[config.mk]
export PLATFORM = ihp-sg13g2
export DESIGN_NAME = result_frame_transmitter
export DESIGN_NICKNAME = d
export VERILOG_FILES = /design/src/rtl/mxv_protocol_pkg.sv /design/src/rtl/result_byte_selector.sv /design/src/rtl/result_frame_transmitter.sv
export SDC_FILE = /design/constraint.sdc
export NUM_CORES = 1
export LEC_CHECK = 0
export BUFFER_PORTS_ARGS = -buffer_cell sg13g2_buf_2
export CELL_PAD_IN_SITES_DETAIL_PLACEMENT = 1
export CELL_PAD_IN_SITES_GLOBAL_PLACEMENT = 2
export CORE_ASPECT_RATIO = 0.5
export CORE_MARGIN = 25
export CORE_UTILIZATION = 36
export DETAILED_ROUTE_END_ITERATION = 12
export PLACE_DENSITY_LB_ADDON = 0.1
export REMOVE_ABC_BUFFERS = 1
export SLEW_MARGIN = 20
export SYNTH_ARGS = -nofsm -noshare
export SYNTH_HDL_FRONTEND = slang
export SYNTH_HIERARCHICAL = 1
export SYNTH_SLANG_ARGS = --single-unit
[constraint.sdc]
create_clock -name clk -period 1.6 [get_ports clk]
set_clock_uncertainty 0.2 [all_clocks]
set_input_delay 0.08 -clock clk [delete_from_list [all_inputs] [get_ports clk]]
set_output_delay 0.08 -clock clk [all_outputs]
set_load 0.01 [all_outputs]
[src/rtl/mxv_protocol_pkg.sv]
// Shared MxV UART protocol constants: frame delimiters, command codes and the
// result-transmitter state encoding.
package mxv_protocol_pkg;

  localparam logic [7:0] FRAME_SOF  = 8'hFE;
  localparam logic [7:0] FRAME_EOF  = 8'hEF;

  localparam logic [7:0] CMD_SIZE   = 8'h01;
  localparam logic [7:0] CMD_INIT   = 8'h03;
  localparam logic [7:0] CMD_MATRIX = 8'h04;
  localparam logic [7:0] CMD_RESULT = 8'h05;

  typedef enum logic [2:0] {
    IDLE,
    SEND_SOF,
    SEND_LEN,
    SEND_CMD,
    SEND_DATA,
    SEND_EOF,
    WAIT_TX,
    DONE
  } tx_state_t;

endpackage

[src/rtl/result_byte_selector.sv]
// Holds the result vector captured at frame start and picks the payload byte
// for a byte index: element idx>>1, high byte on even idx, low byte on odd idx.
module result_byte_selector #(
  parameter int WORD_LENGTH  = 8,
  parameter int RESULT_WIDTH = 16,
  parameter int MAX_N        = 8,
  parameter int IDX_W        = $clog2(2 * MAX_N)
) (
  input  logic                            clk,
  input  logic                            load_i,
  input  logic [MAX_N*RESULT_WIDTH-1:0]   vector_i,
  input  logic [IDX_W-1:0]                byte_idx_i,
  output logic [WORD_LENGTH-1:0]          byte_o
);

  logic [MAX_N*RESULT_WIDTH-1:0] vector_q;
  logic [RESULT_WIDTH-1:0]       elem;

  always_ff @(posedge clk) begin
    if (load_i) vector_q <= vector_i;
  end

  always_comb begin
    elem = '0;
    for (int i = 0; i < MAX_N; i++) begin
      if (byte_idx_i[IDX_W-1:1] == (IDX_W-1)'(i)) elem = vector_q[i*RESULT_WIDTH +: RESULT_WIDTH];
    end
    byte_o = byte_idx_i[0] ? elem[WORD_LENGTH-1:0] : elem[RESULT_WIDTH-1 -: WORD_LENGTH];
  end

endmodule

[src/rtl/result_frame_transmitter.sv]
// Serialises the MxV result vector into one UART frame: FE, LEN, CMD, payload, EF,
// one byte per TX handshake with a guard cycle after every send strobe.
module result_frame_transmitter
  import mxv_protocol_pkg::*;
#(
  parameter int         WORD_LENGTH  = 8,
  parameter int         RESULT_WIDTH = 16,
  parameter int         MAX_N        = 8,
  parameter logic [7:0] CMD_RESULT   = mxv_protocol_pkg::CMD_RESULT
) (
  input  logic                          clk,
  input  logic                          reset,
  input  logic                          start,
  input  logic [3:0]                    size,
  input  logic [MAX_N*RESULT_WIDTH-1:0] result_vector,
  input  logic                          tx_ready,
  output logic [WORD_LENGTH-1:0]        tx_data,
  output logic                          tx_send,
  output logic                          busy,
  output logic                          done,
  output logic                          size_error
);

  localparam int         CNT_W   = $clog2(2 * MAX_N);
  localparam logic [3:0] MAX_N_L = 4'(MAX_N);

  tx_state_t               state_q, state_d;
  tx_state_t               ret_q, ret_d;
  tx_state_t               after_send;
  logic                    guard_q, guard_d;
  logic [CNT_W-1:0]        cnt_q, cnt_d;
  logic                    size_err_q, size_err_d;
  logic [WORD_LENGTH-1:0]  tx_data_q;
  logic [3:0]              n_q;
  logic                    load;
  logic                    in_send;
  logic                    last_data;
  logic [WORD_LENGTH-1:0]  send_byte;
  logic [WORD_LENGTH-1:0]  payload_byte;
  logic [WORD_LENGTH-1:0]  len_byte;

  result_byte_selector #(
    .WORD_LENGTH  (WORD_LENGTH),
    .RESULT_WIDTH (RESULT_WIDTH),
    .MAX_N        (MAX_N),
    .IDX_W        (CNT_W)
  ) u_sel (
    .clk        (clk),
    .load_i     (load),
    .vector_i   (result_vector),
    .byte_idx_i (cnt_q),
    .byte_o     (payload_byte)
  );

  // LEN covers CMD + 2N payload bytes + EF
  assign len_byte  = WORD_LENGTH'({n_q, 1'b0}) + WORD_LENGTH'(2);
  assign last_data = (cnt_q == CNT_W'({n_q, 1'b0} - 5'd1));

  always_comb begin
    state_d    = state_q;
    ret_d      = ret_q;
    guard_d    = guard_q;
    cnt_d      = cnt_q;
    size_err_d = 1'b0;
    load       = 1'b0;
    in_send    = 1'b0;
    send_byte  = FRAME_SOF;
    after_send = IDLE;
    case (state_q)
      IDLE: begin
        if (start) begin
          if (size != 4'd0 && size <= MAX_N_L) begin
            load    = 1'b1;
            cnt_d   = '0;
            state_d = SEND_SOF;
          end else begin
            size_err_d = 1'b1;
          end
        end
      end
      SEND_SOF: begin
        in_send    = 1'b1;
        send_byte  = FRAME_SOF;
        after_send = SEND_LEN;
      end
      SEND_LEN: begin
        in_send    = 1'b1;
        send_byte  = len_byte;
        after_send = SEND_CMD;
      end
      SEND_CMD: begin
        in_send    = 1'b1;
        send_byte  = CMD_RESULT;
        after_send = SEND_DATA;
      end
      SEND_DATA: begin
        in_send    = 1'b1;
        send_byte  = payload_byte;
        after_send = last_data ? SEND_EOF : SEND_DATA;
        if (tx_ready) cnt_d = cnt_q + CNT_W'(1);
      end
      SEND_EOF: begin
        in_send    = 1'b1;
        send_byte  = FRAME_EOF;
        after_send = DONE;
      end
      WAIT_TX: begin
        // first cycle here is the guard; tx_ready is only honoured afterwards
        if (guard_q)       guard_d = 1'b0;
        else if (tx_ready) state_d = ret_q;
      end
      DONE:    state_d = IDLE;
      default: state_d = IDLE;
    endcase
    if (in_send && tx_ready) begin
      state_d = WAIT_TX;
      ret_d   = after_send;
      guard_d = 1'b1;
    end
  end

  always_ff @(posedge clk) begin
    if (reset) begin
      state_q    <= IDLE;
      ret_q      <= IDLE;
      guard_q    <= 1'b0;
      cnt_q      <= '0;
      size_err_q <= 1'b0;
      tx_data_q  <= '0;
    end else begin
      state_q    <= state_d;
      ret_q      <= ret_d;
      guard_q    <= guard_d;
      cnt_q      <= cnt_d;
      size_err_q <= size_err_d;
      if (tx_send) tx_data_q <= send_byte;
    end
  end

  always_ff @(posedge clk) begin
    if (load) n_q <= size;
  end

  assign tx_send    = in_send & tx_ready;
  assign tx_data    = tx_send ? send_byte : tx_data_q;
  assign busy       = (state_q != IDLE) && (state_q != DONE);
  assign done       = (state_q == DONE);
  assign size_error = size_err_q;

endmodule
### After elaboration in Yosys (flattened, before gate mapping)

Cells that the tools add are included.

| word-level totals | value |
|---|---|
| word-level logic and storage cells | 88 |
| bits of input ports | 136 |
| flip-flop bits (word level) | 152 |

| operators by class | value |
|---|---|
| $add $sub $neg | 3 |
| magnitude comparators | 1 |
| bitwise logic cells | 3 |
| reductions and logical operators | 17 |
| mux-type cells | 30 |
| equality and inequality tests | 25 |

Operators with widths:

| kind | count |
|---|---|
| $mux 16 | 8 |
| $pmux 8 s4 | 1 |
| $eq 3x3->1 const B | 8 |
| $mux 8 | 2 |
| $mux 3 | 5 |
| $ne 3x3->1 const B | 5 |
| $pmux 3 s5 | 1 |
| $eq 3x2->1 const B | 4 |
| $mux 4 | 3 |
| $ne 2x2->1 const B | 5 |
| $reduce_and 5->1 | 2 |
| $pmux 3 s3 | 1 |
| $mux 1 | 8 |
| $pmux 4 s2 | 1 |
| $reduce_bool 4->1 | 2 |
| $add 5x2->6 const B | 1 |
| $eq 3x1->1 const B | 2 |
| $logic_not 3->1 | 2 |
| $reduce_bool 3->1 | 2 |
| $reduce_or 5->1 | 1 |
| $add 4x1->4 const B | 1 |
| $eq 4x4->1 | 1 |
| $le 4x4->1 const B | 1 |
| $reduce_and 4->1 | 1 |
| other kinds (7) | 11 |

### Longest topological paths before layout

Gate-level depths: netlist (run 1).

| logic depth | value |
|---|---|
| depth after elaboration | 12 |
| mapped depth | 11 |
| depth with buffers taken out | 9 |

### Hierarchy

Netlist (run 1), hierarchy kept.

Modules (own cells, without submodules):

| module | sequential area each (µm²) | instances | area each (µm²) | cells an instance |
|---|---|---|---|---|
| result_byte_selector | 6270.6 | 1 | 10961.8 | 442 |
| result_frame_transmitter | 1175.7 | 1 | 2783.1 | 186 |

### Least setup slack after synthesis (run 1)

No wires, ideal clock.

| timing | value |
|---|---|
| path type | register to register |
| from | register cnt_q[3] |
| to | register tx_data_q[5] |
| setup time | 0.117 ns |
| required time | 1.283 ns |
| period minus slack after synthesis | 1.616 ns |
| cell stages (with the launch flop) | 11 |
| arrival | 1.299 ns |
| slack | -0.016 ns |
| cells stage by stage | dfrbpq_1 > buf_16 > buf_4 > mux4_1 > nand2b_1 > o21ai_1 > a21oi_1 > nand3b_1 > a22oi_1 > o21ai_1 > and2_1 |

| between the ends | value |
|---|---|
| cells in the longest elaborated chain, start to end | 12 |
| elaborated cells on any way between the ends | 19 |
| those cells by class | eq/ne: 7; mux: 11; reduce/logical: 1 |

Ends and longest elaborated chain:

| element | RTL line | text |
|---|---|---|
| start, declared | result_frame_transmitter.sv:31 | `logic [CNT_W-1:0] cnt_q, cnt_d;` |
| start signal, assigned | result_frame_transmitter.sv:134 | `cnt_q <= cnt_d;` |
| $logic_not 3->1 | result_byte_selector.sv:26 | `if (byte_idx_i[IDX_W-1:1] == (IDX_W-1)'(i)) elem = vector_q[i*RESULT_WIDTH +: RESULT_WIDTH];` |
| $mux 16 (7 in series) | result_byte_selector.sv:26 |  |
| $mux 16 (*) | result_byte_selector.sv:26 |  |
| $mux 8 (*) | result_byte_selector.sv:28 | `byte_o = byte_idx_i[0] ? elem[WORD_LENGTH-1:0] : elem[RESULT_WIDTH-1 -: WORD_LENGTH];` |
| named net payload_byte[5] | result_frame_transmitter.sv:39 | `logic [WORD_LENGTH-1:0] payload_byte;` |
| $pmux 8 s4 (*) | result_frame_transmitter.sv:69 | `case (state_q)` |
| $mux 8 (*) | n/a |  |
| named net tx_data[5] | result_frame_transmitter.sv:17 | `output logic [WORD_LENGTH-1:0] tx_data,` |
| end signal, assigned | result_frame_transmitter.sv:136 | `if (tx_send) tx_data_q <= send_byte;` |
| end, declared | result_frame_transmitter.sv:33 | `logic [WORD_LENGTH-1:0] tx_data_q;` |

Mark *: on every way through the listed nets, which the timed path passes. The rest lies on a longest branch.
A chain may end at the register's enable or synchronous reset.

### Worst setup path in the final report (run 1)

| timing | value |
|---|---|
| from | register cnt_q[3] |
| to | output port tx_data[0] |

| between the ends | value |
|---|---|
| cells in the longest elaborated chain, start to end | 12 |
| elaborated cells on any way between the ends | 19 |
| those cells by class | eq/ne: 7; mux: 11; reduce/logical: 1 |

Ends and longest elaborated chain:

| element | RTL line |
|---|---|
| $logic_not 3->1 | result_byte_selector.sv:26 |
| $mux 16 (7 in series) | result_byte_selector.sv:26 |
| $mux 16 (*) | result_byte_selector.sv:26 |
| $mux 8 (*) | result_byte_selector.sv:28 |
| named net payload_byte[0] | result_frame_transmitter.sv:39 |
| $pmux 8 s4 (*) | result_frame_transmitter.sv:69 |
| $mux 8 (*) | n/a |
| end, declared | result_frame_transmitter.sv:17 |

Marked as above.

==> impl_results.html, run 1 <==
<table>
<tr><th>Metric</th><th>Value</th></tr>
<tr><th colspan="2">Synth</th></tr>
<tr><td>Netlist area before placement</td><td>13,700 um2</td></tr>
<tr><td>Prevailing post-synth register cell</td><td>sg13g2_dfrbpq_1</td></tr>
<tr><td>Most area-hungry cell type in the Yosys netlist</td><td>sg13g2_dfrbpq_1</td></tr>
<tr><td>Number of flip-flops and latches in the synthesized netlist</td><td>152</td></tr>
<tr><td>Synth Warn #</td><td>4</td></tr>
<tr><td>Avg Cell Area, Syn</td><td>21.9 um2</td></tr>
<tr><td>Gate count of the mapped netlist</td><td>628</td></tr>
<tr><td>Synth top area share</td><td>54.2%</td></tr>
<tr><td>Number of unique standard cell types used by synthesis</td><td>37</td></tr>
<tr><td>Leading post-synthesis cells by cell area</td><td>sg13g2_dfrbpq_1 (54%), sg13g2_mux2_1 (22%), sg13g2_a21oi_1 (2.5%), sg13g2_buf_8 (2.1%), sg13g2_o21ai_1 (2.0%)</td></tr>
<tr><td>Sequential-to-total area share from yosys stat</td><td>54.2%</td></tr>
<tr><th colspan="2">Global routing</th></tr>
<tr><td>Global-route wire length before repair</td><td>52,600 um</td></tr>
<tr><td>Remaining global-route overflow</td><td>0</td></tr>
<tr><td>Metal4 Track Usage GR</td><td>0.0551%</td></tr>
<tr><td>Number of global-route vias before repair</td><td>7,165</td></tr>
<tr><td>Global router's overall resource usage</td><td>7.46%</td></tr>
<tr><td>GRT Metal2 Usage</td><td>19.3%</td></tr>
<tr><td>Antenna violations before repair</td><td>0</td></tr>
<tr><td>Busiest metal layer after global routing</td><td>Metal2</td></tr>
<tr><td>Pin count of the biggest net entering global routing</td><td>17</td></tr>
<tr><td>Metal3 GRT Util</td><td>11.3%</td></tr>
<tr><th colspan="2">CTS</th></tr>
<tr><td>Clock Latency Late Sink</td><td>370 ps</td></tr>
<tr><td>Clock root buffer</td><td>sg13g2_buf_8</td></tr>
<tr><td>CTS clock-pin slew for the worst setup and hold paths</td><td>30 ps</td></tr>
<tr><td>Inserted Clock Buffers</td><td>49</td></tr>
<tr><td>Buffers from clock root to sink, at most</td><td>3</td></tr>
<tr><td>H-tree Lvls</td><td>5</td></tr>
<tr><td>Clk sink count</td><td>152</td></tr>
<tr><td>Clock tree from TritonCTS</td><td>done</td></tr>
<tr><th colspan="2">Worst setup path</th></tr>
<tr><td>Critical setup path kind</td><td>reg2out</td></tr>
<tr><td>Crit path launch type</td><td>flop</td></tr>
<tr><td>Critical path endpoint category</td><td>output port</td></tr>
<tr><td>Highest fanout seen on the critical path</td><td>6</td></tr>
<tr><td>Slowest stage cell on the critical path</td><td>sg13g2_dfrbpq_2</td></tr>
<tr><td>Critical Path RT</td><td>1320 ps</td></tr>
<tr><td>Worst path max stage delay</td><td>230 ps</td></tr>
<tr><td>Cells along the critical path</td><td>buf_2, and2_2, buf_2, a22oi_1, o21ai_1, nor2_1, a21oi_1, buf_4, o21ai_1, o21ai_1, a221oi_1, inv_1, buf_2</td></tr>
<tr><td>Data arrival time at the worst-slack endpoint</td><td>1880 ps</td></tr>
<tr><th colspan="2">Drt</th></tr>
<tr><td>ANT nets after route</td><td>0</td></tr>
<tr><td>Initial DRT Pass Iterations</td><td>4</td></tr>
<tr><td>Total DRC errors in the routed layout</td><td>0</td></tr>
<tr><td>Final routed wire length divided by cell count</td><td>28.9 um</td></tr>
<tr><td>Via count</td><td>6,258</td></tr>
<tr><td>DR vias/cell</td><td>5.13</td></tr>
<tr><td>Violation count after the first detailed-routing iteration</td><td>215</td></tr>
<tr><td>Total detailed-routing wirelength</td><td>35,200 um</td></tr>
<tr><th colspan="2">Die</th></tr>
<tr><td>Die footprint</td><td>61,400 um2</td></tr>
<tr><td>Chip height</td><td>188 um</td></tr>
<tr><td>Die boundary width</td><td>326 um</td></tr>
<tr><td>Standard-cell rows</td><td>36</td></tr>
<tr><td>CORE AREA</td><td>37,500 um2</td></tr>
<tr><td>Starting density of the core</td><td>36.7%</td></tr>
<tr><td>Top-Level Pins</td><td>148</td></tr>
<tr><td>Taps Inserted</td><td>0</td></tr>
<tr><th colspan="2">Layout</th></tr>
<tr><td>Most common cell after layout, fill and taps aside</td><td>sg13g2_buf_2</td></tr>
<tr><td>Commonest cells after routing, fill and taps aside</td><td>sg13g2_buf_2 (179), sg13g2_mux2_1 (164), sg13g2_tiehi (152)</td></tr>
<tr><td>Net count of the finished layout</td><td>1,349</td></tr>
<tr><td>Area Overhead vs Synth</td><td>52.9%</td></tr>
<tr><td># diodes</td><td>0</td></tr>
<tr><td>Fraction of layout cells with a size suffix above 1</td><td>24.4%</td></tr>
<tr><td>Share of the core filled with cells</td><td>56.0%</td></tr>
<tr><td>Layout Cell Area excl Fill</td><td>21,000 um2</td></tr>
<tr><th colspan="2">Timing</th></tr>
<tr><td>Shortest clock period the worst path allows after layout</td><td>2160 ps</td></tr>
<tr><td>Max-fanout violation count</td><td>1</td></tr>
<tr><td>Max-slew headroom</td><td>92.0%</td></tr>
<tr><td>Final worst slack</td><td>-563 ps</td></tr>
<tr><td>Setup repair after global routing missed its margin</td><td>true</td></tr>
<tr><td>Final Setup Violations</td><td>16</td></tr>
<tr><td>Tightest hold margin</td><td>31.8 ps</td></tr>
<tr><td>Slew Viols, Final</td><td>0</td></tr>
<tr><td>Final worst-path cycle share</td><td>135%</td></tr>
<tr><td>Tightest Pin Transition</td><td>202 ps</td></tr>
<tr><td>Max Clock Freq</td><td>0.462 GHz</td></tr>
<tr><td>Final hold violation count</td><td>0</td></tr>
<tr><th colspan="2">Run</th></tr>
<tr><td>Max cap viols</td><td>0</td></tr>
<tr><th colspan="2">Placement</th></tr>
<tr><td>Total of buffers placed on input and output ports</td><td>147</td></tr>
<tr><td>DP Wirelength</td><td>25,900 um</td></tr>
<tr><td>Gpl congestion</td><td>0.495</td></tr>
<tr><td>Pre-CTS setup slack</td><td>-387 ps</td></tr>
<tr><td>Area after detailed placement</td><td>16,800 um2</td></tr>
<tr><th colspan="2">Power</th></tr>
<tr><td>Leakage power figure</td><td>1110 nW</td></tr>
<tr><td>Peak ir drop on the vdd network</td><td>9120 uV</td></tr>
<tr><td>PwrDens</td><td>766 nW/um2</td></tr>
<tr><th colspan="2">Hold path</th></tr>
<tr><td>Class of the most critical hold timing path</td><td>in2reg</td></tr>
<tr><th colspan="2">Run status</th></tr>
<tr><td>Run status</td><td>finished, violations left</td></tr>
<tr><td>Violated checks</td><td>max-fanout violations, negative setup slack</td></tr>
</table>
power by group:
part | total (mW) | switching, mW | internal [mW]
Sequential | 8.24 | 0.654 | 7.58
Combinational | 3.54 | 1.35 | 2.19
Clock | 4.33 | 1.35 | 2.98
Yosys cell counts, types with 2 or more instances:
cell type and n:
sg13g2_a221oi_1 18, sg13g2_nor2b_2 3, sg13g2_tiehi 2, sg13g2_xnor2_1 5
sg13g2_nand2b_1 7, sg13g2_dfrbpq_1 152, sg13g2_buf_8 12, sg13g2_nor3_1 6
sg13g2_nor2b_1 11, sg13g2_mux4_1 5, sg13g2_a21oi_1 38, sg13g2_nor2_1 28
sg13g2_nand3_1 10, sg13g2_or2_1 2, sg13g2_mux2_1 164, sg13g2_and2_1 13
sg13g2_nand4_1 3, sg13g2_xor2_1 2, sg13g2_nor2_2 2, sg13g2_buf_1 3
sg13g2_o21ai_1 30, sg13g2_nor3_2 3, sg13g2_a21o_1 5, sg13g2_nand3b_1 4
sg13g2_buf_2 23, sg13g2_nand2_1 19, sg13g2_and3_1 3, sg13g2_inv_1 19
sg13g2_nand2_2 4, sg13g2_a22oi_1 25
path summary, 6_finish.rpt:
check        cells past startpoint  slack, ps                       to                   from
max reg2reg                     13       -310  tx_data_q[3]$_SDFF_PP0_  cnt_q[3]$_SDFFE_PP0P_
min                              3         30    ret_q[2]$_SDFFE_PP0P_                  reset
max                             13       -560               tx_data[0]  cnt_q[3]$_SDFFE_PP0P_
min reg2reg                      2        110    ret_q[0]$_SDFFE_PP0P_  ret_q[0]$_SDFFE_PP0P_
registers in the layout (all words and copies together) (netlist names):
signal	flops
u_sel/vector_q	128
n_q	4
size_error	1
guard_q	1
cnt_q	4
state_q	3
tx_data_q	8
ret_q	3
layer usage:
layer | up-vias | routed length [um] | share of wire [%]
Metal1 | 3431 | - | -
Metal4 | 0 | 205 | 0.58
Metal3 | 37 | 14100 | 40
Metal2 | 2790 | 20900 | 59
Metal5 | - | 0 | 0
metrics by stage:
step / power [mW] / std cells / setup TNS (ps)
global placement: 11.4 / 1002 / -2830
detailed placement: 11.5 / 1003 / -4400
floorplan: 10.5 / 738 / -224420
global route: 16.9 / 1219 / -7420
CTS: 16.2 / 1210 / -5330
finish: 16.1 / 1219 / -5050
kinds of logic after synthesis:
kind of cell | share of synthesized area [%]
xor+xnor | 0.739
compound gates | 8.93
other cells | 0.106
buf+inv | 5.06
flops | 54.2
mux | 23.0
simple gates | 7.96
critical path, delay by kind of cell (launching register included):
family                 cells  cell delay (ps)
AO/OA/AOI/OAI              6              570
AND/OR/NAND/NOR            2              210
flip-flops                 1              230
buffers and inverters      5              490
repair_timing:
action,4_1_cts,5_1_grt
setup buffers,20,14
hold buffers,139,0
resized for setup,30,19
setup endpoints to repair,34,39
gates cloned,0,0
endpoints found under the hold margin,146,0
pin swaps,8,18
layout make-up:
| type | instances | area, um2 |
|---|---|---|
| flip-flops and latches | 152 | 7450 |
| clock buffers | 49 | 1500 |
| inverters | 21 | 122 |
| repair buffers | 424 | 5140 |
| tie cells | 152 | 1100 |
| clock inverters | 8 | 43.5 |
| fillers | 2339 | 16500 |
| multi-input cells | 413 | 5650 |
Power figures use the tool's default switching activity.
==> inputs of run 2 (changes only) <==
CELL_PAD_IN_SITES_GLOBAL_PLACEMENT = 1   (was 2)
CORE_UTILIZATION = 42   (was 36)
CTS_CLUSTER_DIAMETER = 150   (was default)
==> run 2 against run 1 <==
The flow still finishes with violations (max-fanout violations, negative setup slack); register-to-register slack got worse by 210 ps; sequential power up 0.8%; die area is 11% lower; first-iteration DRC count increased by 32%; highest routed layer is now Metal5.
==> impl_results.html, run 2 (synthesis gave the netlist of run 1 again) <==
<table>
<tr><th>Metric</th><th>Value</th></tr>
<tr><th colspan="2">Run status</th></tr>
<tr><td>Run status</td><td>finished, violations left</td></tr>
<tr><td>Violated checks</td><td>max-fanout violations, negative setup slack</td></tr>
<tr><th colspan="2">Global routing</th></tr>
<tr><td>Pin count of the biggest net entering global routing</td><td>17</td></tr>
<tr><td>Antenna violations before repair</td><td>0</td></tr>
<tr><td>Metal3 GRT Util</td><td>12.3%</td></tr>
<tr><td>Remaining global-route overflow</td><td>0</td></tr>
<tr><td>Number of global-route vias before repair</td><td>7,337</td></tr>
<tr><td>Busiest metal layer after global routing</td><td>Metal2</td></tr>
<tr><td>Metal4 Track Usage GR</td><td>0.185%</td></tr>
<tr><td>Global-route wire length before repair</td><td>55,300 um</td></tr>
<tr><td>GRT Metal2 Usage</td><td>24.6%</td></tr>
<tr><td>Global router's overall resource usage</td><td>8.90%</td></tr>
<tr><th colspan="2">Placement</th></tr>
<tr><td>Number of placed cells counting well taps</td><td>996</td></tr>
<tr><td>Total of buffers placed on input and output ports</td><td>147</td></tr>
<tr><td>DP Wirelength</td><td>25,800 um</td></tr>
<tr><td>Gpl congestion</td><td>0.496</td></tr>
<tr><td>Pre-CTS setup slack</td><td>-477 ps</td></tr>
<tr><td>Area after detailed placement</td><td>16,800 um2</td></tr>
<tr><th colspan="2">Timing</th></tr>
<tr><td>Shortest clock period the worst path allows after layout</td><td>2190 ps</td></tr>
<tr><td>Setup repair after global routing missed its margin</td><td>true</td></tr>
<tr><td>Tightest Pin Transition</td><td>243 ps</td></tr>
<tr><td>Final Setup Violations</td><td>16</td></tr>
<tr><td>Max-fanout violation count</td><td>1</td></tr>
<tr><td>Max Clock Freq</td><td>0.457 GHz</td></tr>
<tr><td>Final hold violation count</td><td>0</td></tr>
<tr><td>Max-slew headroom</td><td>90.3%</td></tr>
<tr><td>Slew Viols, Final</td><td>0</td></tr>
<tr><td>Final worst slack</td><td>-588 ps</td></tr>
<tr><td>Tightest hold margin</td><td>63.8 ps</td></tr>
<tr><td>TNS Setup</td><td>-6520 ps</td></tr>
<tr><td>Final worst-path cycle share</td><td>137%</td></tr>
<tr><th colspan="2">CTS</th></tr>
<tr><td>Buffers from clock root to sink, at most</td><td>3</td></tr>
<tr><td>H-tree Lvls</td><td>5</td></tr>
<tr><td>CTS clock-pin slew for the worst setup and hold paths</td><td>30 ps</td></tr>
<tr><td>Clock Latency Late Sink</td><td>370 ps</td></tr>
<tr><td>Clk sink count</td><td>152</td></tr>
<tr><td>Clock root buffer</td><td>sg13g2_buf_8</td></tr>
<tr><td>Inserted Clock Buffers</td><td>49</td></tr>
<tr><td>Clock tree from TritonCTS</td><td>done</td></tr>
<tr><th colspan="2">Worst setup path</th></tr>
<tr><td>Crit path launch type</td><td>flop</td></tr>
<tr><td>Cells along the critical path</td><td>buf_8, buf_16, buf_16, nor2b_2, nand3_1, nand4_1, nand2_1, a221oi_1, nand3b_1, a22oi_1, o21ai_1, buf_2</td></tr>
<tr><td>Slowest stage cell on the critical path</td><td>sg13g2_dfrbpq_2</td></tr>
<tr><td>Worst path max stage delay</td><td>200 ps</td></tr>
<tr><td>Cell mode on critical path</td><td>sg13g2_buf_16</td></tr>
<tr><td>Highest fanout seen on the critical path</td><td>5</td></tr>
<tr><td>Data arrival time at the worst-slack endpoint</td><td>1910 ps</td></tr>
<tr><td>Critical setup path kind</td><td>reg2out</td></tr>
<tr><td>Critical Path RT</td><td>1320 ps</td></tr>
<tr><td>Delay-heaviest family, CP</td><td>simple AND/OR/NAND/NOR gates</td></tr>
<tr><td>Critical path endpoint category</td><td>output port</td></tr>
<tr><td>CP bufs+invs</td><td>4</td></tr>
<tr><th colspan="2">Power</th></tr>
<tr><td>Peak ir drop on the vdd network</td><td>10,500 uV</td></tr>
<tr><td>Leakage power figure</td><td>745 nW</td></tr>
<tr><td>PwrDens</td><td>768 nW/um2</td></tr>
<tr><td>Overall power after layout</td><td>16.2 mW</td></tr>
<tr><th colspan="2">Drt</th></tr>
<tr><td>Via count</td><td>6,446</td></tr>
<tr><td>Total DRC errors in the routed layout</td><td>0</td></tr>
<tr><td>Initial DRT Pass Iterations</td><td>4</td></tr>
<tr><td>Metal4 wire length</td><td>533 um</td></tr>
<tr><td>ANT nets after route</td><td>0</td></tr>
<tr><td>Total Metal3 wirelength after detailed routing</td><td>13,400 um</td></tr>
<tr><td>Final routed wire length divided by cell count</td><td>29.8 um</td></tr>
<tr><td>Violation count after the first detailed-routing iteration</td><td>284</td></tr>
<tr><td>DR vias/cell</td><td>5.29</td></tr>
<tr><td>Post-route Metal2 wirelength</td><td>22,400 um</td></tr>
<tr><td>Total detailed-routing wirelength</td><td>36,400 um</td></tr>
<tr><th colspan="2">Layout</th></tr>
<tr><td>Fraction of layout cells with a size suffix above 1</td><td>24.0%</td></tr>
<tr><td>Post-layout instance count excluding filler cells</td><td>1,219</td></tr>
<tr><td>Layout Cell Area excl Fill</td><td>21,100 um2</td></tr>
<tr><td>Net count of the finished layout</td><td>1,349</td></tr>
<tr><td>Layout filler cell count</td><td>1,881</td></tr>
<tr><td>Most common cell after layout, fill and taps aside</td><td>sg13g2_buf_2</td></tr>
<tr><td># diodes</td><td>0</td></tr>
<tr><td>Commonest cells after routing, fill and taps aside</td><td>sg13g2_buf_2 (169), sg13g2_mux2_1 (164), sg13g2_tiehi (152)</td></tr>
<tr><td>Area of the multi-input gates</td><td>5660 um2</td></tr>
<tr><td>Largest register by flop count</td><td>u_sel/vector_q</td></tr>
<tr><td>Area Overhead vs Synth</td><td>53.7%</td></tr>
<tr><td>Share of the core filled with cells</td><td>66.3%</td></tr>
<tr><td>Flip-flop count of the largest register after layout</td><td>128</td></tr>
<tr><td>Register cell area after layout</td><td>7450 um2</td></tr>
<tr><td>Registers with the most flip-flops</td><td>u_sel/vector_q (128), tx_data_q (8)</td></tr>
<tr><th colspan="2">Die</th></tr>
<tr><td>Standard-cell rows</td><td>33</td></tr>
<tr><td>Taps Inserted</td><td>0</td></tr>
<tr><td>Starting density of the core</td><td>43.2%</td></tr>
<tr><td>CORE AREA</td><td>31,900 um2</td></tr>
<tr><td>Die footprint</td><td>54,400 um2</td></tr>
<tr><td>Chip height</td><td>178 um</td></tr>
<tr><td>Top-Level Pins</td><td>148</td></tr>
<tr><td>Die boundary width</td><td>306 um</td></tr>
<tr><th colspan="2">Hold path</th></tr>
<tr><td>Class of the most critical hold timing path</td><td>in2reg</td></tr>
<tr><th colspan="2">Run</th></tr>
<tr><td>Max cap viols</td><td>0</td></tr>
</table>
## run 2: worst reg2reg max path: cells and delay by family, from the launching register on
family / cells / stage delay [ps]
AOI/OAI and AO/OA: 4 / 350
buffers and inverters: 11 / 890
DFF: 1 / 200
and+or+nand+nor: 4 / 370
## run 2: final timing paths
path         depth (start not counted)  slack, ps                             to                          start
max                                 12       -590                     tx_data[3]          cnt_q[3]$_SDFFE_PP0P_
min                                  3         60   u_sel/vector_q[45]$_DFFE_PP_              result_vector[45]
max reg2reg                         19       -520        tx_data_q[2]$_SDFF_PP0_          cnt_q[3]$_SDFFE_PP0P_
min reg2reg                          1        120  u_sel/vector_q[125]$_DFFE_PP_  u_sel/vector_q[125]$_DFFE_PP_
## run 2: what timing repair did
| item | CTS | global route |
|---|---|---|
| endpoints found under the setup margin | 17 | 106 |
| hold buffers | 139 | 0 |
| endpoints found under the hold margin | 151 | 0 |
| pin swaps | 31 | 22 |
| setup buffers | 31 | 5 |
| gates resized for setup | 34 | 19 |
## run 2: cell type report
class,instances,share of cell area [%]
sequential,152,35.3
clock inverter,8,0.206
clock buffer,49,7.12
tie,152,5.22
inverter,21,0.601
multi-input combinational,413,26.8
timing repair buffer,424,24.8
## run 2: where the power goes
part           internal (mW)  switching [mW]
clock                   2.98            1.37
combinational           2.17            1.42
sequential              7.59           0.722
## run 2: layer usage
metal	share of wire [%]	up-vias
Metal1	-	3439
Metal5	0.030	-
Metal3	37	69
Metal4	1.5	2
Metal2	62	2936
==> inputs of run 3 (changes only) <==
CTS_CLUSTER_DIAMETER = default   (was 150)
SKIP_LAST_GASP = 1   (was default)
==> run 3 against run 2 <==
Sequential power hardly changed; critical path type unchanged; global-route usage hardly changed; critical endpoint unchanged; maximum frequency is 1.0% lower; cell area hardly changed; the flow still finishes with violations (max-fanout violations, negative setup slack); largest cell class unchanged; count of clock-buffer cells in the layout stayed put; highest routed layer is now Metal4.
==> impl_results.html, run 3 (synthesis gave the netlist of run 1 again) <==
<table>
<tr><th>Metric</th><th>Value</th></tr>
<tr><th colspan="2">Drt</th></tr>
<tr><td>Initial DRT Pass Iterations</td><td>4</td></tr>
<tr><td>ANT nets after route</td><td>0</td></tr>
<tr><td>Final routed wire length divided by cell count</td><td>29.8 um</td></tr>
<tr><td>Via count</td><td>6,432</td></tr>
<tr><td>Total detailed-routing wirelength</td><td>36,400 um</td></tr>
<tr><td>DR vias/cell</td><td>5.28</td></tr>
<tr><td>Violation count after the first detailed-routing iteration</td><td>315</td></tr>
<tr><td>Total DRC errors in the routed layout</td><td>0</td></tr>
<tr><th colspan="2">Timing</th></tr>
<tr><td>Final worst slack</td><td>-611 ps</td></tr>
<tr><td>Tightest hold margin</td><td>62.8 ps</td></tr>
<tr><td>Final Setup Violations</td><td>16</td></tr>
<tr><td>Final worst-path cycle share</td><td>138%</td></tr>
<tr><td>Shortest clock period the worst path allows after layout</td><td>2210 ps</td></tr>
<tr><td>Final hold violation count</td><td>0</td></tr>
<tr><td>Max-slew headroom</td><td>90.3%</td></tr>
<tr><td>Slew Viols, Final</td><td>0</td></tr>
<tr><td>Max-fanout violation count</td><td>1</td></tr>
<tr><td>Setup repair after global routing missed its margin</td><td>true</td></tr>
<tr><td>Tightest Pin Transition</td><td>242 ps</td></tr>
<tr><td>Max Clock Freq</td><td>0.452 GHz</td></tr>
<tr><th colspan="2">Placement</th></tr>
<tr><td>Pre-CTS setup slack</td><td>-477 ps</td></tr>
<tr><td>DP Wirelength</td><td>25,800 um</td></tr>
<tr><td>Total of buffers placed on input and output ports</td><td>147</td></tr>
<tr><td>Gpl congestion</td><td>0.496</td></tr>
<tr><th colspan="2">CTS</th></tr>
<tr><td>Clock Latency Late Sink</td><td>370 ps</td></tr>
<tr><td>Clock root buffer</td><td>sg13g2_buf_8</td></tr>
<tr><td>Inserted Clock Buffers</td><td>49</td></tr>
<tr><td>Clock tree from TritonCTS</td><td>done</td></tr>
<tr><td>Buffers from clock root to sink, at most</td><td>3</td></tr>
<tr><td>CTS clock-pin slew for the worst setup and hold paths</td><td>30 ps</td></tr>
<tr><td>H-tree Lvls</td><td>5</td></tr>
<tr><td>Clk sink count</td><td>152</td></tr>
<tr><th colspan="2">Die</th></tr>
<tr><td>Standard-cell rows</td><td>33</td></tr>
<tr><td>Top-Level Pins</td><td>148</td></tr>
<tr><td>Chip height</td><td>178 um</td></tr>
<tr><td>Die boundary width</td><td>306 um</td></tr>
<tr><td>Starting density of the core</td><td>43.2%</td></tr>
<tr><td>Die footprint</td><td>54,400 um2</td></tr>
<tr><td>CORE AREA</td><td>31,900 um2</td></tr>
<tr><td>Taps Inserted</td><td>0</td></tr>
<tr><th colspan="2">Global routing</th></tr>
<tr><td>Global-route wire length before repair</td><td>55,100 um</td></tr>
<tr><td>Antenna violations before repair</td><td>0</td></tr>
<tr><td>Global router's overall resource usage</td><td>8.86%</td></tr>
<tr><td>Remaining global-route overflow</td><td>0</td></tr>
<tr><td>Pin count of the biggest net entering global routing</td><td>17</td></tr>
<tr><td>Number of global-route vias before repair</td><td>7,328</td></tr>
<tr><th colspan="2">Layout</th></tr>
<tr><td>Most common cell after layout, fill and taps aside</td><td>sg13g2_buf_2</td></tr>
<tr><td>Largest register by flop count</td><td>u_sel/vector_q</td></tr>
<tr><td>Commonest cells after routing, fill and taps aside</td><td>sg13g2_buf_2 (169), sg13g2_mux2_1 (164), sg13g2_tiehi (152)</td></tr>
<tr><td>Share of the core filled with cells</td><td>66.3%</td></tr>
<tr><td># diodes</td><td>0</td></tr>
<tr><td>Area Overhead vs Synth</td><td>53.6%</td></tr>
<tr><td>Flip-flop count of the largest register after layout</td><td>128</td></tr>
<tr><td>Fraction of layout cells with a size suffix above 1</td><td>23.9%</td></tr>
<tr><td>Registers with the most flip-flops</td><td>u_sel/vector_q (128), tx_data_q (8)</td></tr>
<tr><td>Net count of the finished layout</td><td>1,349</td></tr>
<tr><th colspan="2">Worst setup path</th></tr>
<tr><td>Beginning of the worst register-to-register path</td><td>cnt_q[3]$_SDFFE_PP0P_</td></tr>
<tr><td>Data arrival time at the worst-slack endpoint</td><td>1930 ps</td></tr>
<tr><td>Start point of the critical path</td><td>cnt_q[3]$_SDFFE_PP0P_</td></tr>
<tr><td>Reg-to-reg endpoint</td><td>tx_data_q[2]$_SDFF_PP0_</td></tr>
<tr><td>Highest fanout seen on the critical path</td><td>5</td></tr>
<tr><td>Critical path endpoint category</td><td>output port</td></tr>
<tr><td>Reg-to-reg slack, setup</td><td>-520 ps</td></tr>
<tr><td>Critical setup path kind</td><td>reg2out</td></tr>
<tr><td>Endpoint of the most critical setup path</td><td>tx_data[3]</td></tr>
<tr><td>Crit path launch type</td><td>flop</td></tr>
<tr><td>Critical Path RT</td><td>1320 ps</td></tr>
<tr><td>R2R depth</td><td>19</td></tr>
<tr><th colspan="2">Run status</th></tr>
<tr><td>Run status</td><td>finished, violations left</td></tr>
<tr><td>Violated checks</td><td>max-fanout violations, negative setup slack</td></tr>
<tr><th colspan="2">Power</th></tr>
<tr><td>Leakage power figure</td><td>746 nW</td></tr>
<tr><td>PwrDens</td><td>769 nW/um2</td></tr>
<tr><td>Peak ir drop on the vdd network</td><td>9330 uV</td></tr>
<tr><th colspan="2">Run</th></tr>
<tr><td>Max cap viols</td><td>0</td></tr>
<tr><th colspan="2">Hold path</th></tr>
<tr><td>Class of the most critical hold timing path</td><td>in2reg</td></tr>
</table>
run 3: how the worst min path moves through the flow:
| stage | from | endpoint | slack [ps] | cells after the start |
|---|---|---|---|---|
| 2_1_floorplan | reset | cnt_q[1]$_SDFFE_PP0P_ | -70 | 1 |
| 3_3_place_gp | result_vector[68] | u_sel/vector_q[68]$_DFFE_PP_ | 70 | 2 |
| 3_5_place_dp | result_vector[47] | u_sel/vector_q[47]$_DFFE_PP_ | 70 | 2 |
| 4_1_cts | result_vector[11] | u_sel/vector_q[11]$_DFFE_PP_ | 40 | 3 |
| 5_1_grt | result_vector[77] | u_sel/vector_q[77]$_DFFE_PP_ | 40 | 3 |
| 6_report | result_vector[44] | u_sel/vector_q[44]$_DFFE_PP_ | 60 | 3 |
run 3: area by class of cell:
type	instances	area [um2]
tie cells	152	1100
clock inverters	8	43.5
repair buffers	424	5220
inverters	21	127
fillers	1877	10700
flip-flops and latches	152	7450
clock buffers	49	1500
multi-input cells	413	5660
run 3: critical path: stages, from the launching register on:
cell and delay, ps:
sg13g2_dfrbpq_2 200, sg13g2_buf_8 90, sg13g2_buf_16 70, sg13g2_buf_16 70
sg13g2_nor2b_2 140, sg13g2_nand3_1 120, sg13g2_nand4_1 120, sg13g2_nand2_1 90
sg13g2_a221oi_1 200, sg13g2_nand3b_1 120, sg13g2_a22oi_1 70, sg13g2_o21ai_1 130
sg13g2_buf_2 120
run 3: per-layer routing:
| metal | global-route usage [%] | up-vias | part of all wire, % | wire [um] |
|---|---|---|---|---|
| Metal5 | 0 | - | 0 | 0 |
| Metal2 | 24.6 | 2922 | 61 | 22300 |
| Metal1 | - | 3436 | - | - |
| Metal4 | 0.113 | 0 | 1.7 | 634 |
| Metal3 | 12.3 | 74 | 37 | 13500 |
run 3: through the flow:
| stage | total power, mW | instance area (um2) | setup TNS [ps] | cells |
|---|---|---|---|---|
| floorplan | 10.5 | 14300 | -224420 | 738 |
| global placement | 11.3 | 16800 | -1780 | 995 |
| detailed placement | 11.5 | 16800 | -6170 | 996 |
| CTS | 16.2 | 21000 | -6290 | 1219 |
| global route | 17.0 | 21100 | -8810 | 1219 |
| finish | 16.2 | 21100 | -6640 | 1219 |
run 3: power by group:
group	internal [mW]	switching, mW
Combinational	2.17	1.42
Clock	2.98	1.36
Sequential	7.59	0.724
Total	12.7	3.51
run 3: repair_timing:
item,in CTS,in global routing
gates resized for setup,32,18
endpoints found under the hold margin,151,0
setup endpoints to repair,17,108
hold buffers,139,0
pin swaps,31,19
setup buffers,31,5
cloned,0,0
